### src/rtl/readout_sequencer.sv
// Round-robin readout master: requests a triggered channel, drains WORDS samples
// from its show-ahead FIFO onto a single valid/ready stream, then releases it.
module readout_sequencer #(
    parameter int NCH     = 4,
    parameter int DATA_W  = 12,
    parameter int WORDS   = 16,
    parameter int TIMEOUT = 255
) (
    input  logic                  clk,
    input  logic                  rst_n,
    input  logic                  RUN,
    input  logic [NCH-1:0]        CH_TRIGGERED,
    input  logic [NCH-1:0]        RO_ENABLE,
    output logic [NCH-1:0]        ROREQUEST,
    output logic [NCH-1:0]        RODONE_n,
    input  logic [NCH-1:0]        CH_EMPTY,
    input  logic [NCH*DATA_W-1:0] CH_DATA,
    output logic [NCH-1:0]        CH_RDEN,
    output logic [DATA_W-1:0]     OUT_DATA,
    output logic [3:0]            OUT_CHAN,
    output logic                  OUT_LAST,
    output logic                  OUT_VALID,
    input  logic                  OUT_READY,
    output logic                  BUSY,
    output logic                  ERR
);

    localparam int CW = $clog2(WORDS + 1);
    localparam int TW = $clog2(TIMEOUT + 1);

    typedef enum logic [2:0] {
        S_IDLE,
        S_REQUEST,
        S_READ,
        S_DONE,
        S_DRAIN,
        S_NEXT
    } state_t;

    state_t              state_q, state_d;
    logic [3:0]          cur_q, cur_d;
    logic [3:0]          ptr_q, ptr_d;
    logic [CW-1:0]       count_q, count_d;
    logic [TW-1:0]       tmo_q, tmo_d;
    logic                err_q, err_d;
    logic                busy_q, busy_d;
    logic [NCH-1:0]      rorequest_q, rorequest_d;
    logic [NCH-1:0]      rodone_n_q, rodone_n_d;
    logic [DATA_W-1:0]   out_data_q, out_data_d;
    logic [3:0]          out_chan_q, out_chan_d;
    logic                out_last_q, out_last_d;
    logic                out_valid_q, out_valid_d;

    // Channel inputs widened to 16 entries so a 4-bit channel index always fits.
    logic [15:0]         trig_ext;
    logic [15:0]         en_ext;
    logic [15:0]         empty_ext;
    logic [DATA_W-1:0]   data_ext [16];
    logic [NCH-1:0]      sel_oh;
    logic [NCH-1:0]      cur_oh;

    logic                found;
    logic [3:0]          sel;
    logic [3:0]          idx;
    logic                rd_en;

    genvar gi;
    generate
        for (gi = 0; gi < 16; gi++) begin : g_ext
            if (gi < NCH) begin : g_ch
                assign trig_ext[gi]  = CH_TRIGGERED[gi];
                assign en_ext[gi]    = RO_ENABLE[gi];
                assign empty_ext[gi] = CH_EMPTY[gi];
                assign data_ext[gi]  = CH_DATA[gi*DATA_W +: DATA_W];
            end else begin : g_pad
                assign trig_ext[gi]  = 1'b0;
                assign en_ext[gi]    = 1'b0;
                assign empty_ext[gi] = 1'b1;
                assign data_ext[gi]  = '0;
            end
        end

        for (gi = 0; gi < NCH; gi++) begin : g_onehot
            assign sel_oh[gi]  = (sel == 4'(gi));
            assign cur_oh[gi]  = (cur_q == 4'(gi));
            assign CH_RDEN[gi] = rd_en & cur_oh[gi];
        end
    endgenerate

    // First triggered channel at or after the pointer, wrapping modulo NCH.
    always_comb begin
        found = 1'b0;
        sel   = ptr_q;
        idx   = ptr_q;
        for (int k = 0; k < NCH; k++) begin
            idx = 4'((int'(ptr_q) + k) % NCH);
            if (!found && trig_ext[idx]) begin
                found = 1'b1;
                sel   = idx;
            end
        end
    end

    // A pop is only allowed when the output register is free or being emptied.
    assign rd_en = (state_q == S_READ) && !empty_ext[cur_q] &&
                   (!out_valid_q || OUT_READY) && (count_q < CW'(WORDS));

    always_comb begin
        state_d     = state_q;
        cur_d       = cur_q;
        ptr_d       = ptr_q;
        count_d     = count_q;
        err_d       = err_q;
        rorequest_d = rorequest_q;
        rodone_n_d  = '1;
        out_data_d  = out_data_q;
        out_chan_d  = out_chan_q;
        out_last_d  = out_last_q;
        out_valid_d = out_valid_q;

        case (state_q)
            S_IDLE: begin
                if (RUN && found) begin
                    cur_d       = sel;
                    rorequest_d = sel_oh;
                    state_d     = S_REQUEST;
                end
            end
            S_REQUEST: begin
                if (en_ext[cur_q]) begin
                    rorequest_d = '0;
                    state_d     = S_READ;
                end else if (tmo_q == TW'(TIMEOUT - 1)) begin
                    rorequest_d = '0;
                    err_d       = 1'b1;
                    state_d     = S_NEXT;
                end
            end
            S_READ: begin
                if (out_valid_q && OUT_READY && out_last_q && (count_q == CW'(WORDS))) begin
                    rodone_n_d = ~cur_oh;
                    state_d    = S_DONE;
                end
            end
            S_DONE: begin
                state_d = S_DRAIN;
            end
            S_DRAIN: begin
                if (!en_ext[cur_q]) begin
                    state_d = S_NEXT;
                end else if (tmo_q == TW'(TIMEOUT - 1)) begin
                    err_d   = 1'b1;
                    state_d = S_NEXT;
                end
            end
            S_NEXT: begin
                ptr_d   = (cur_q == 4'(NCH - 1)) ? 4'd0 : cur_q + 4'd1;
                count_d = '0;
                state_d = S_IDLE;
            end
            default: begin
                state_d = S_IDLE;
            end
        endcase

        if (rd_en) begin
            out_data_d  = data_ext[cur_q];
            out_chan_d  = cur_q;
            out_valid_d = 1'b1;
            out_last_d  = (count_q == CW'(WORDS - 1));
            count_d     = count_q + 1'b1;
        end else if (out_valid_q && OUT_READY) begin
            out_valid_d = 1'b0;
        end
    end

    // Timeout counter restarts on every state change and saturates otherwise.
    always_comb begin
        if (state_d != state_q) begin
            tmo_d = '0;
        end else if (tmo_q == TW'(TIMEOUT)) begin
            tmo_d = tmo_q;
        end else begin
            tmo_d = tmo_q + 1'b1;
        end
        busy_d = (state_d != S_IDLE);
    end

    always_ff @(posedge clk or negedge rst_n) begin
        if (!rst_n) begin
            state_q     <= S_IDLE;
            cur_q       <= '0;
            ptr_q       <= '0;
            count_q     <= '0;
            tmo_q       <= '0;
            err_q       <= 1'b0;
            busy_q      <= 1'b0;
            rorequest_q <= '0;
            rodone_n_q  <= '1;
            out_data_q  <= '0;
            out_chan_q  <= '0;
            out_last_q  <= 1'b0;
            out_valid_q <= 1'b0;
        end else begin
            state_q     <= state_d;
            cur_q       <= cur_d;
            ptr_q       <= ptr_d;
            count_q     <= count_d;
            tmo_q       <= tmo_d;
            err_q       <= err_d;
            busy_q      <= busy_d;
            rorequest_q <= rorequest_d;
            rodone_n_q  <= rodone_n_d;
            out_data_q  <= out_data_d;
            out_chan_q  <= out_chan_d;
            out_last_q  <= out_last_d;
            out_valid_q <= out_valid_d;
        end
    end

    assign ROREQUEST = rorequest_q;
    assign RODONE_n  = rodone_n_q;
    assign OUT_DATA  = out_data_q;
    assign OUT_CHAN  = out_chan_q;
    assign OUT_LAST  = out_last_q;
    assign OUT_VALID = out_valid_q;
    assign BUSY      = busy_q;
    assign ERR       = err_q;

endmodule

### config.mk
export PLATFORM = asap7
export DESIGN_NAME = readout_sequencer
export DESIGN_NICKNAME = d
export VERILOG_FILES = /design/src/rtl/readout_sequencer.sv
export SDC_FILE = /design/constraint.sdc
export NUM_CORES = 1
export LEC_CHECK = 0
export BUFFER_PORTS_ARGS = -buffer_cell BUFx2_ASAP7_75t_R
export CORE_ASPECT_RATIO = 2
export CORE_MARGIN = 0.75
export CORE_UTILIZATION = 25
export CORNER = BC
export DETAILED_ROUTE_END_ITERATION = 10
export PLACE_DENSITY_LB_ADDON = 0.15
export SLEW_MARGIN = 5
export SYNTH_ARGS = -nofsm -noshare
export SYNTH_HDL_FRONTEND = slang
export SYNTH_SLANG_ARGS = --single-unit
### constraint.sdc
# times in ps, capacitances in fF
create_clock -name clk -period 217 [get_ports clk]
set_input_delay 54.25 -clock clk [delete_from_list [all_inputs] [get_ports clk]]
set_output_delay 54.25 -clock clk [all_outputs]
set_load 3 [all_outputs]
==> flow_metrics.env, run 1 <==
export IMPL_status="finished with violations"
export IMPL_violations="setup timing"
export IMPL_cts_root_buffer_cell="BUFx4_ASAP7_75t_R"
export IMPL_ctsHtreeMaxLevel=2
export IMPL_routabilityCongestion=0.586
export IMPL_synth_area_top_cells="DFFASRHQNx1_ASAP7_75t_R 41%, AO21x1_ASAP7_75t_R 8.5%, AND2x2_ASAP7_75t_R 7.0%"
export IMPL_syn_instance_count=356
export IMPL_setup_worst_path_end_class="output port"
export IMPL_timing_final_hold_violations=0
export IMPL_top_cell_by_count_worst_path="OA211x2_ASAP7_75t_R"
export IMPL_nets=593
export IMPL_globalRoute_totalOverflow=0
export IMPL_global_route_wire_length_before_repair_mm=1.79
export IMPL_route_detailed_vias_per_inst=5.59
export IMPL_floorplan_die_width_um=11.1
export IMPL_coreArea_sq_um=181
export IMPL_port_buffers=95
export IMPL_worst_slew_pin_slew_ps=59.0
export IMPL_wl_m2_um=370
export IMPL_clock_skew_final_ps=2.83
export IMPL_setup_worst_path_start_class="flop"
export IMPL_cp_data_required_time_ps=163
export IMPL_cap_viol_max_count=0
export IMPL_placedCellCount=651
export IMPL_switch_share_pct=39.7
export IMPL_power_leakage_uw=0.0345
export IMPL_multi_input_comb_area_sq_um=23.7
export IMPL_worstHoldPathType="primary input to async pin"
export IMPL_area_used_by_sequential_logic_in_the_layout_sq_um=19.0
export IMPL_share_seq_of_total_power_pct=26.7
export IMPL_async_reset_ff_share_pct=100
export IMPL_setup_ws_post_layout_ps=-40.7
export IMPL_drt_initial_drc_count=90
export IMPL_clockBufferDepth=2
export IMPL_core_rowCount=70
export IMPL_crit_reg2reg_launch="cur_q[0]"
export IMPL_pwr_share_comb_pct=62.4
export IMPL_syn2layout_area_growth_pct=38.1
export IMPL_timing_critical_path_cells="NAND2x1 -> OA211x2 -> OA211x2 -> AND3x2 -> BUFx6f"
export IMPL_synth_cell_area_sq_um=46.2
export IMPL_die_y_um=20.7
export IMPL_post_layout_instance_area_sq_um=63.8
export IMPL_worst_slew_margin_rel_pct=81.5
export IMPL_synth_warning_count=1
export IMPL_ios=96
export IMPL_routedWlPerCell_um=1.76
export IMPL_antenna_cells=0
export IMPL_power_internal_uw=1270
export IMPL_rsz0062_at_grt="yes"
export IMPL_clkPwrFrac_pct=10.8
export IMPL_cts_sinks=50
export IMPL_num_fill_cells=985
export IMPL_crit_path_largest_cell_delay_ps=63
export IMPL_final_period_minus_worst_setup_slack_ps=258
export IMPL_setup_tns_final_ps=-167
export IMPL_routed_via_count=3748
export IMPL_detailed_place_hpwl_um=941
export IMPL_tritoncts_clock_tree="built"
export IMPL_max_vdd_ir_drop_v=0.00590
export IMPL_synth_top_area_cell="DFFASRHQNx1_ASAP7_75t_R"
export IMPL_start_util_pct=25.6
export IMPL_grt_max_degree=24
export IMPL_gr_usage_total_pct=6.17
export IMPL_synthFlopType="DFFASRHQNx1_ASAP7_75t_R"
export IMPL_reg2reg_slack_ps=-3
export IMPL_drtAntennaViolNets=0
export IMPL_timing_setup_critical_path_class="flop to output port"
export IMPL_final_setup_viol_count=6
export IMPL_seq_area_frac_synth_pct=41.0
export IMPL_cts_reportedPaths_clkPinSlew_ps=21
export IMPL_library_cells_used_by_synthesis=34
export IMPL_synth_ff_latch_count=50
export IMPL_post_synth_top_area_fraction_pct=41.0
export IMPL_clock_latency_ps=44
export IMPL_switch_pwr_uw=838
export IMPL_grt_pass1_vias=3678
export IMPL_post_route_period_util_pct=119
export IMPL_fin_hold_ws_ps=15.7
export IMPL_wl_m4_um=72
export IMPL_number_of_cells_traversed_by_the_worst_register_to_register_path=8
export IMPL_reg_to_reg_endpoint="count_q[1]"
export IMPL_drc=0
export IMPL_post_layout_util_pct=35.3
export IMPL_wirelength_mm=1.18
export IMPL_timing_limited_maximum_frequency_mhz=3880
export IMPL_crit_fanout=8
export IMPL_dr_wl_m3_um=687
export IMPL_number_of_optimization_iterations_in_the_first_detailed_route_pass=3
export IMPL_post_placement_cell_area_sq_um=60.8
export IMPL_post_route_insts_no_fill=670
export IMPL_design_die_area_sq_um=230
export IMPL_cts_buffers_inserted=5
export IMPL_powerDensity_nw_per_um2=33100
export IMPL_final_max_slew_viols=0
export IMPL_cp_arrival_ps=203
export IMPL_cts_hold_buf=0
export IMPL_drive_gt1_share_pct=46.0
export IMPL_post_synth_cell_area_avg_sq_um=0.130
export IMPL_critPathSlowestCell="DFFASRHQNx1_ASAP7_75t_R"
[power by group through the flow]
stage	Combinational (uW)	Sequential, uW	Clock, uW
after floorplan	1010	558	0
after global placement	1250	573	0
after detailed placement	1260	574	0
after CTS	1270	565	235
after global routing	1380	573	244
final	1320	564	228
[stage by stage]
step	setup WS, ps	power [uW]
4_1_cts	-43.7	2070
6_report	-40.7	2110
3_5_place_dp	-2.99	1830
5_1_grt	-49.4	2200
2_1_floorplan	-14.3	1570
3_3_place_gp	0.518	1820
[what timing repair did]
item	in CTS	in global routing
gates cloned	0	4
pin swaps	4	6
endpoints found under the hold margin	0	0
setup buffers	1	6
endpoints found under the setup margin	11	22
gates resized for setup	8	13
[sequential cells by signal, summed over array words and instances, names as in the netlist, 2 cells and up]
signal     flops
cur_q          4
state_q        3
count_q        5
OUT_DATA      12
ptr_q          2
tmo_q          8
RODONE_n       4
ROREQUEST      4
OUT_CHAN       4
[layout by cell type, fill, tap and decap left out, drive strengths merged, types with 3 or more instances in the layout]
cell	instances
AND2	37
AND3	14
AND4	7
AO21	46
AO22	3
AO221	5
BUF	146
DFFASRHQN	50
INV	47
NAND2	19
NOR2	23
OA21	8
OA211	18
OAI21	5
OAI22	5
OR2	17
OR3	10
OR4	5
TIEHI	50
XOR2	3
[layout make-up]
cell class                      count  area share, %
Clock buffer                        8           1.62
Inverter                           47           3.22
Multi-Input combinational cell    237           37.1
Sequential cell                    50           29.7
Tap cell                          140           6.40
Tie cell                           50           3.43
Timing Repair Buffer              138           18.5
[worst max-delay path, delay by kind of cell (launching register included)]
| family | cells | cell delay [ps] |
|---|---|---|
| flip-flops | 1 | 63 |
| AND/OR/NAND/NOR | 2 | 36 |
| AO/OA/AOI/OAI | 2 | 45 |
| buffers and inverters | 1 | 13 |
[per-layer routing]
layer	vias up	track usage, %	share of wire, %
M4	47	1.59	6.1
M7	-	0	0
M1	1493	-	-
M6	0	0	0
M2	2015	10.3	31
M3	193	14.9	58
M5	0	2.57	4.0
[logic make-up (layout without fill, tap and decap cells)]
| group | after synthesis | after routing | synth area share, % |
|---|---|---|---|
| AO/OA/AOI/OAI | 96 | 97 | 22.5 |
| XOR/XNOR | 3 | 3 | 1.04 |
| buffers and inverters | 69 | 193 | 8.24 |
| flip-flops | 50 | 50 | 41.0 |
| other | 1 | 50 | 0.0947 |
| AND/OR/NAND/NOR | 137 | 137 | 27.1 |
[synth_stat cells (3+ instances only)]
| master | count |
|---|---|
| NAND2x1_ASAP7_75t_R | 19 |
| AO221x1_ASAP7_75t_R | 5 |
| INVx1_ASAP7_75t_R | 47 |
| OR4x1_ASAP7_75t_R | 3 |
| BUFx3_ASAP7_75t_R | 5 |
| OAI21x1_ASAP7_75t_R | 5 |
| XOR2x2_ASAP7_75t_R | 3 |
| OR3x1_ASAP7_75t_R | 10 |
| AO21x1_ASAP7_75t_R | 45 |
| AO22x1_ASAP7_75t_R | 3 |
| OR2x2_ASAP7_75t_R | 17 |
| OA21x2_ASAP7_75t_R | 8 |
| OA211x2_ASAP7_75t_R | 17 |
| DFFASRHQNx1_ASAP7_75t_R | 50 |
| AND4x2_ASAP7_75t_R | 4 |
| AND3x1_ASAP7_75t_R | 14 |
| OAI22x1_ASAP7_75t_R | 5 |
| BUFx2_ASAP7_75t_R | 16 |
| AND2x2_ASAP7_75t_R | 37 |
| AND4x1_ASAP7_75t_R | 3 |
| NOR2x1_ASAP7_75t_R | 23 |
[worst max path at each step]
stage | to | cells after the start | slack, ps | from
2_1_floorplan | CH_RDEN[1] | 7 | -14 | cur_q[0]
3_3_place_gp | tmo_q[3] | 6 | 0.5 | CH_TRIGGERED[0]
3_5_place_dp | tmo_q[0] | 6 | -3 | cur_q[0]
4_1_cts | CH_RDEN[2] | 5 | -44 | cur_q[0]
5_1_grt | CH_RDEN[2] | 5 | -49 | cur_q[0]
6_report | CH_RDEN[2] | 5 | -41 | cur_q[0]
Power figures use the tool's default switching activity.
==> run 2, diff against run 1 <==
--- a/config.mk
+++ b/config.mk
@@ -7,9 +7,10 @@
 export LEC_CHECK = 0
 export BUFFER_PORTS_ARGS = -buffer_cell BUFx2_ASAP7_75t_R
 export CORE_ASPECT_RATIO = 2
-export CORE_MARGIN = 0.75
+export CORE_MARGIN = 1
 export CORE_UTILIZATION = 25
 export CORNER = BC
+export CTS_BUF_LIST = BUFx2_ASAP7_75t_R BUFx4_ASAP7_75t_R BUFx8_ASAP7_75t_R
 export DETAILED_ROUTE_END_ITERATION = 10
 export PLACE_DENSITY_LB_ADDON = 0.15
 export SLEW_MARGIN = 5
==> run 2 against run 1 <==
Compared with the run above:
- the flow still finishes with violations (setup timing)
- die area rose by 7.0%
- critical path depth rose by 1
- routed wire length fell by 1.6%
- setup slack improved by 1.1 ps
- count of clock-buffer cells in the layout fell by 2
- clock power fell by 14%
- fmax rose by 0.42%
- clock skew rose by 0.80 ps
- global-route usage fell by 0.37 points
- sequential power fell by 0.7%
- via count fell by 2.1%
- critical path type unchanged
==> flow_metrics.env, run 2 (synthesis gave the netlist of run 1 again) <==
export IMPL_post_layout_util_pct=34.4
export IMPL_global_route_wire_length_before_repair_mm=1.83
export IMPL_drtAntennaViolNets=0
export IMPL_worst_slew_margin_rel_pct=70.2
export IMPL_drive_gt1_share_pct=44.6
export IMPL_tritoncts_clock_tree="built"
export IMPL_drt_initial_drc_count=81
export IMPL_max_vdd_ir_drop_v=0.00488
export IMPL_number_of_optimization_iterations_in_the_first_detailed_route_pass=2
export IMPL_powerDensity_nw_per_um2=32500
export IMPL_clock_skew_final_ps=3.62
export IMPL_cp_arrival_ps=202
export IMPL_timing_limited_maximum_frequency_mhz=3900
export IMPL_gr_usage_total_pct=5.79
export IMPL_cp_data_required_time_ps=163
export IMPL_globalRoute_totalOverflow=0
export IMPL_cap_viol_max_count=0
export IMPL_clockBufferDepth=2
export IMPL_syn2layout_area_growth_pct=34.7
export IMPL_post_layout_instance_area_sq_um=62.2
export IMPL_power_leakage_uw=0.0326
export IMPL_final_period_minus_worst_setup_slack_ps=257
export IMPL_setup_ws_post_layout_ps=-39.6
export IMPL_total_power_uw=2020
export IMPL_status="finished with violations"
export IMPL_crit_fanout=8
export IMPL_ctsHtreeMaxLevel=2
export IMPL_post_route_insts_no_fill=662
export IMPL_floorplan_die_width_um=11.6
export IMPL_timing_setup_critical_path_class="flop to output port"
export IMPL_design_die_area_sq_um=246
export IMPL_timing_final_hold_violations=0
export IMPL_grt_pass1_vias=3623
export IMPL_cts_hold_buf=0
export IMPL_critPathSlowestCell="DFFASRHQNx1_ASAP7_75t_R"
export IMPL_ios=96
export IMPL_cts_reportedPaths_clkPinSlew_ps=21
export IMPL_final_common_cell="BUFx2_ASAP7_75t_R"
export IMPL_route_detailed_vias_per_inst=5.54
export IMPL_post_placement_cell_area_sq_um=60.8
export IMPL_worstHoldPathType="primary input to async pin"
export IMPL_drc=0
export IMPL_cts_root_buffer_cell="BUFx4_ASAP7_75t_R"
export IMPL_worst_slew_pin_slew_ps=95.4
export IMPL_routedWlPerCell_um=1.75
export IMPL_placedCellCount=652
export IMPL_setup_worst_path_start_class="flop"
export IMPL_clock_latency_ps=45
export IMPL_detailed_place_hpwl_um=955
export IMPL_final_max_slew_viols=0
export IMPL_nets=585
export IMPL_cts_sinks=50
export IMPL_cts_buffers_inserted=5
export IMPL_number_of_flip_flops_under_the_largest_register_name=12
export IMPL_die_y_um=21.2
export IMPL_final_setup_viol_count=4
export IMPL_num_fill_cells=984
export IMPL_setup_worst_path_end_class="output port"
export IMPL_core_rowCount=70
export IMPL_post_route_period_util_pct=118
export IMPL_port_buffers=95
export IMPL_start_util_pct=25.6
export IMPL_wirelength_mm=1.16
export IMPL_routed_via_count=3668
export IMPL_rsz0062_at_grt="yes"
export IMPL_coreArea_sq_um=181
export IMPL_grt_max_degree=28
export IMPL_crit_path_largest_cell_delay_ps=48
export IMPL_layout_common_cells="91 x BUFx2_ASAP7_75t_R, 50 x DFFASRHQNx1_ASAP7_75t_R, 50 x TIEHIx1_ASAP7_75t_R"
export IMPL_antenna_cells=0
export IMPL_routabilityCongestion=0.537
export IMPL_fin_hold_ws_ps=22.7
export IMPL_timing_critical_path_cells="BUFx6f -> NAND2x1 -> OA211x2 -> OA211x2 -> AND2x2 -> BUFx6f"
export IMPL_violations="setup timing"
==> run 2: cell count changes in the layout (fill, tap and decap cells not counted) <==
cell,before,now
BUFx4f_ASAP7_75t_R,2,0
AO21x2_ASAP7_75t_R,2,1
NAND2x1_ASAP7_75t_R,18,19
AO21x1_ASAP7_75t_R,44,45
BUFx8_ASAP7_75t_R,3,1
BUFx3_ASAP7_75t_R,32,30
INVx3_ASAP7_75t_R,0,2
NOR2x1_ASAP7_75t_R,22,23
BUFx12f_ASAP7_75t_R,2,0
BUFx6f_ASAP7_75t_R,11,9
NOR2x2_ASAP7_75t_R,1,0
NAND2x2_ASAP7_75t_R,1,0
==> run 2: report_power, final <==
group | switching (uW) | internal (uW)
combinational | 613 | 652
clock | 114 | 81.3
sequential | 100 | 459
==> run 2: final cells by class <==
type	count	area (sq um)	area share (%)
multi-input cells	237	23.5	37.8
well taps	140	4.08	6.56
inverters	47	2.06	3.30
repair buffers	130	10.6	17.0
tie cells	50	2.19	3.52
flip-flops and latches	50	19.0	30.5
clock buffers	6	0.685	1.10
clock inverters	2	0.146	0.234
==> run 2: final timing paths <==
| check | startpoint | endpoint | slack [ps] | cells after the start |
|---|---|---|---|---|
| setup / recovery | cur_q[0] | CH_RDEN[3] | -40 | 6 |
| hold / removal | rst_n | OUT_CHAN[1] | 23 | 1 |
| setup reg to reg | cur_q[0] | OUT_CHAN[1] | 1 | 8 |
| hold reg to reg | ERR | ERR | 38 | 1 |
| max in group asynchronous | rst_n | state_q[2] | 135 | 2 |
| min in group clk | RUN | BUSY | 31 | 3 |
==> run 2: layer usage <==
metal	global-route usage (%)	wire, um
M2	10.0	367
M3	14.0	682
M4	1.92	77
M5	1.77	34
M6	0	0
M7	0	0
==> run 2: through the flow <==
stage	TNS (ps)	setup slack, ps
floorplan	-55.2	-14.3
global placement	0	0.634
detailed placement	-4.68	-1.17
CTS	-165	-41.7
global route	-206	-47.7
finish	-156	-39.6
==> run 2: timing repair <==
action                                  in CTS  in global routing
resized for setup                           10                  0
pin swaps                                    5                  1
endpoints found under the setup margin       7                 12
setup buffers                                2                  0
gates cloned                                 0                  1
hold endpoints to repair                     0                  0
==> run 2: critical path, delay by kind of cell (launching register included) <==
family                 cells  cell delay (ps)
AOI/OAI and AO/OA          2               53
buffers and inverters      2               30
DFF                        1               48
and+or+nand+nor            2               25
==> run 3, diff against run 2 <==
--- a/config.mk
+++ b/config.mk
@@ -5,6 +5,7 @@
 export SDC_FILE = /design/constraint.sdc
 export NUM_CORES = 1
 export LEC_CHECK = 0
+export ABC_AREA = 1
 export BUFFER_PORTS_ARGS = -buffer_cell BUFx2_ASAP7_75t_R
 export CORE_ASPECT_RATIO = 2
 export CORE_MARGIN = 1
==> run 3 against run 2 <==
Compared with the run above:
- the run still ends with setup timing unresolved
- sequential power up 2%
- count of clock-buffer cells in the layout up 2
- highest routed layer unchanged
- clock skew is 0.91 ps lower
- largest power group unchanged
- combinational power up 55%
==> flow_metrics.env, run 3 <==
export IMPL_status="finished with violations"
export IMPL_violations="setup timing"
export IMPL_post_place_ws_ps=-28.0
export IMPL_cts_root_buffer_cell="BUFx4_ASAP7_75t_R"
export IMPL_final_common_cell="BUFx2_ASAP7_75t_R"
export IMPL_synth_area_top_cells="DFFASRHQNx1_ASAP7_75t_R 38%, NOR2x1_ASAP7_75t_R 9.3%, OAI21x1_ASAP7_75t_R 8.2%"
export IMPL_rsz0062_at_grt="yes"
export IMPL_drc=0
export IMPL_top_count_cell_post_synth="INVx1_ASAP7_75t_R"
export IMPL_synth_cell_area_sq_um=49.9
export IMPL_post_synth_cell_area_avg_sq_um=0.133
export IMPL_async_reset_ff_share_pct=100
export IMPL_synth_ff_latch_count=50
export IMPL_layout_common_cells="91 x BUFx2_ASAP7_75t_R, 58 x INVx1_ASAP7_75t_R, 58 x BUFx3_ASAP7_75t_R"
export IMPL_timing_final_hold_violations=0
export IMPL_number_of_flip_flops_under_the_largest_register_name=12
export IMPL_syn_instance_count=376
export IMPL_drtAntennaViolNets=0
export IMPL_final_max_slew_viols=0
export IMPL_syn2layout_area_growth_pct=42.6
export IMPL_cts_sinks=50
export IMPL_timing_limited_maximum_frequency_mhz=3590
export IMPL_die_y_um=22.0
export IMPL_ios=96
export IMPL_tritoncts_clock_tree="built"
export IMPL_cts_buffers_inserted=5
export IMPL_power_leakage_uw=0.0373
export IMPL_drive_gt1_share_pct=42.2
export IMPL_nets=644
export IMPL_routedWlPerCell_um=1.73
export IMPL_worstHoldPathType="primary input to async pin"
export IMPL_setup_worst_path_start_class="flop"
export IMPL_max_vdd_ir_drop_v=0.00856
export IMPL_final_period_minus_worst_setup_slack_ps=279
export IMPL_gr_usage_total_pct=6.01
export IMPL_wirelength_mm=1.26
export IMPL_setup_tns_final_ps=-406
export IMPL_library_cells_used_by_synthesis=29
export IMPL_grt_pass1_vias=3895
export IMPL_worst_slew_margin_rel_pct=70.9
export IMPL_clockBufferDepth=2
export IMPL_seq_area_frac_synth_pct=38.0
export IMPL_timing_setup_critical_path_class="flop to output port"
export IMPL_number_of_optimization_iterations_in_the_first_detailed_route_pass=3
export IMPL_synth_top_cells_by_count="62 x INVx1_ASAP7_75t_R, 53 x NOR2x1_ASAP7_75t_R, 50 x DFFASRHQNx1_ASAP7_75t_R, 35 x OAI21x1_ASAP7_75t_R, 25 x AO22x1_ASAP7_75t_R"
export IMPL_synthFlopType="DFFASRHQNx1_ASAP7_75t_R"
export IMPL_clock_latency_ps=45
export IMPL_drt_initial_drc_count=45
export IMPL_routabilityCongestion=0.538
export IMPL_worst_slew_pin_slew_ps=93.1
export IMPL_setup_ws_post_layout_ps=-61.9
export IMPL_start_util_pct=25.5
export IMPL_core_rowCount=73
export IMPL_powerDensity_nw_per_um2=38900
export IMPL_cts_reportedPaths_clkPinSlew_ps=21
export IMPL_cap_viol_max_count=0
export IMPL_cp_arrival_ps=225
export IMPL_synth_top_area_cell="DFFASRHQNx1_ASAP7_75t_R"
export IMPL_synth_warning_count=1
export IMPL_detailed_place_hpwl_mm=1.04
export IMPL_globalRoute_totalOverflow=0
export IMPL_clock_skew_final_ps=2.71
export IMPL_post_synth_top_area_fraction_pct=38.0
export IMPL_grt_max_degree=27
export IMPL_setup_worst_path_end_class="output port"
export IMPL_cp_data_required_time_ps=163
export IMPL_final_setup_viol_count=32
export IMPL_floorplan_die_width_um=12.0
export IMPL_global_route_wire_length_before_repair_mm=2.02
export IMPL_design_die_area_sq_um=264
export IMPL_route_detailed_vias_per_inst=5.39
export IMPL_ctsHtreeMaxLevel=2
export IMPL_crit_fanout=6
export IMPL_port_buffers=95
export IMPL_antenna_cells=0
export IMPL_coreArea_sq_um=196
export IMPL_cts_hold_buf=0
export IMPL_routed_via_count=3916
export IMPL_post_route_period_util_pct=129
-- run 3: cell count changes after synthesis, moves of 10 or more --
cell                 delta
OR2x2_ASAP7_75t_R      -15
NOR2x1_ASAP7_75t_R     +30
AO22x1_ASAP7_75t_R     +22
OR3x1_ASAP7_75t_R      -10
AND2x2_ASAP7_75t_R     -26
AOI21x1_ASAP7_75t_R    +14
OA21x2_ASAP7_75t_R     +10
OA211x2_ASAP7_75t_R    -17
INVx1_ASAP7_75t_R      +15
OAI21x1_ASAP7_75t_R    +30
AO21x1_ASAP7_75t_R     -27
-- run 3: final timing paths --
| path | cells after the start | startpoint | to | slack, ps |
|---|---|---|---|---|
| max in group asynchronous | 2 | rst_n | tmo_q[7] | 135 |
| min reg2reg | 1 | count_q[2] | count_q[2] | 39 |
| min in group clk | 3 | OUT_READY | OUT_VALID | 27 |
| max reg2reg | 7 | cur_q[0] | count_q[1] | -19 |
| min | 1 | rst_n | OUT_DATA[0] | 18 |
| max | 6 | cur_q[0] | CH_RDEN[2] | -62 |
-- run 3: layer usage --
metal	track usage [%]	routed length, um	vias to the layer above
M4	1.75	84	24
M6	0	0	0
M1	-	-	1584
M2	11.0	431	2161
M3	14.3	712	147
M5	1.81	28	0
M7	0	0	-
-- run 3: worst max-delay path, cell delays in order (launching register included) --
cell and delay, ps:
DFFASRHQNx1_ASAP7_75t_R 55, AND2x2_ASAP7_75t_R 22, AO22x2_ASAP7_75t_R 18, OR4x1_ASAP7_75t_R 31
NOR2x2_ASAP7_75t_R 17, AND3x4_ASAP7_75t_R 22, BUFx6f_ASAP7_75t_R 12
-- run 3: metrics by stage --
stage / hold WS [ps] / utilization [%] / total power (uW) / std cells / cell area (sq um)
floorplan: 28.5 / - / 1890 / 425 / 52.6
CTS: 19.1 / 35.9 / 2700 / 722 / 70.2
global placement: 38.9 / 34.4 / 2340 / 706 / 67.3
finish: 17.8 / 36.4 / 2770 / 727 / 71.2
detailed placement: 39.1 / 34.4 / 2340 / 706 / 67.3
global route: 18.4 / 36.4 / 2890 / 727 / 71.2
-- run 3: repair_timing --
action | CTS | global route
endpoints found under the setup margin | 40 | 35
resized for setup | 29 | 9
setup buffers | 9 | 6
pin swaps | 27 | 14
-- run 3: power breakdown --
| part | leakage (uW) | internal [uW] | switching [uW] |
|---|---|---|---|
| clock | 0.000837 | 117 | 114 |
| combinational | 0.0309 | 898 | 1070 |
| sequential | 0.00556 | 474 | 96.0 |
| total | 0.0373 | 1490 | 1280 |
-- run 3: area by class of cell --
type,count,area (sq um)
clock buffer,8,1.04
tap,146,4.26
fill,981,125
tie,50,2.19
multi-input combinational,247,28.2
timing repair buffer,161,13.6
sequential,50,19.0
inverter,65,3.00
-- run 3: kinds of logic after synthesis --
kind of cell | count (synthesis) | synth area share, %
AO/OA/AOI/OAI | 116 | 26.5
XOR/XNOR | 7 | 2.25
buffers and inverters | 78 | 8.35
flip-flops | 50 | 38.0
other | 1 | 0.0876
AND/OR/NAND/NOR | 124 | 24.9
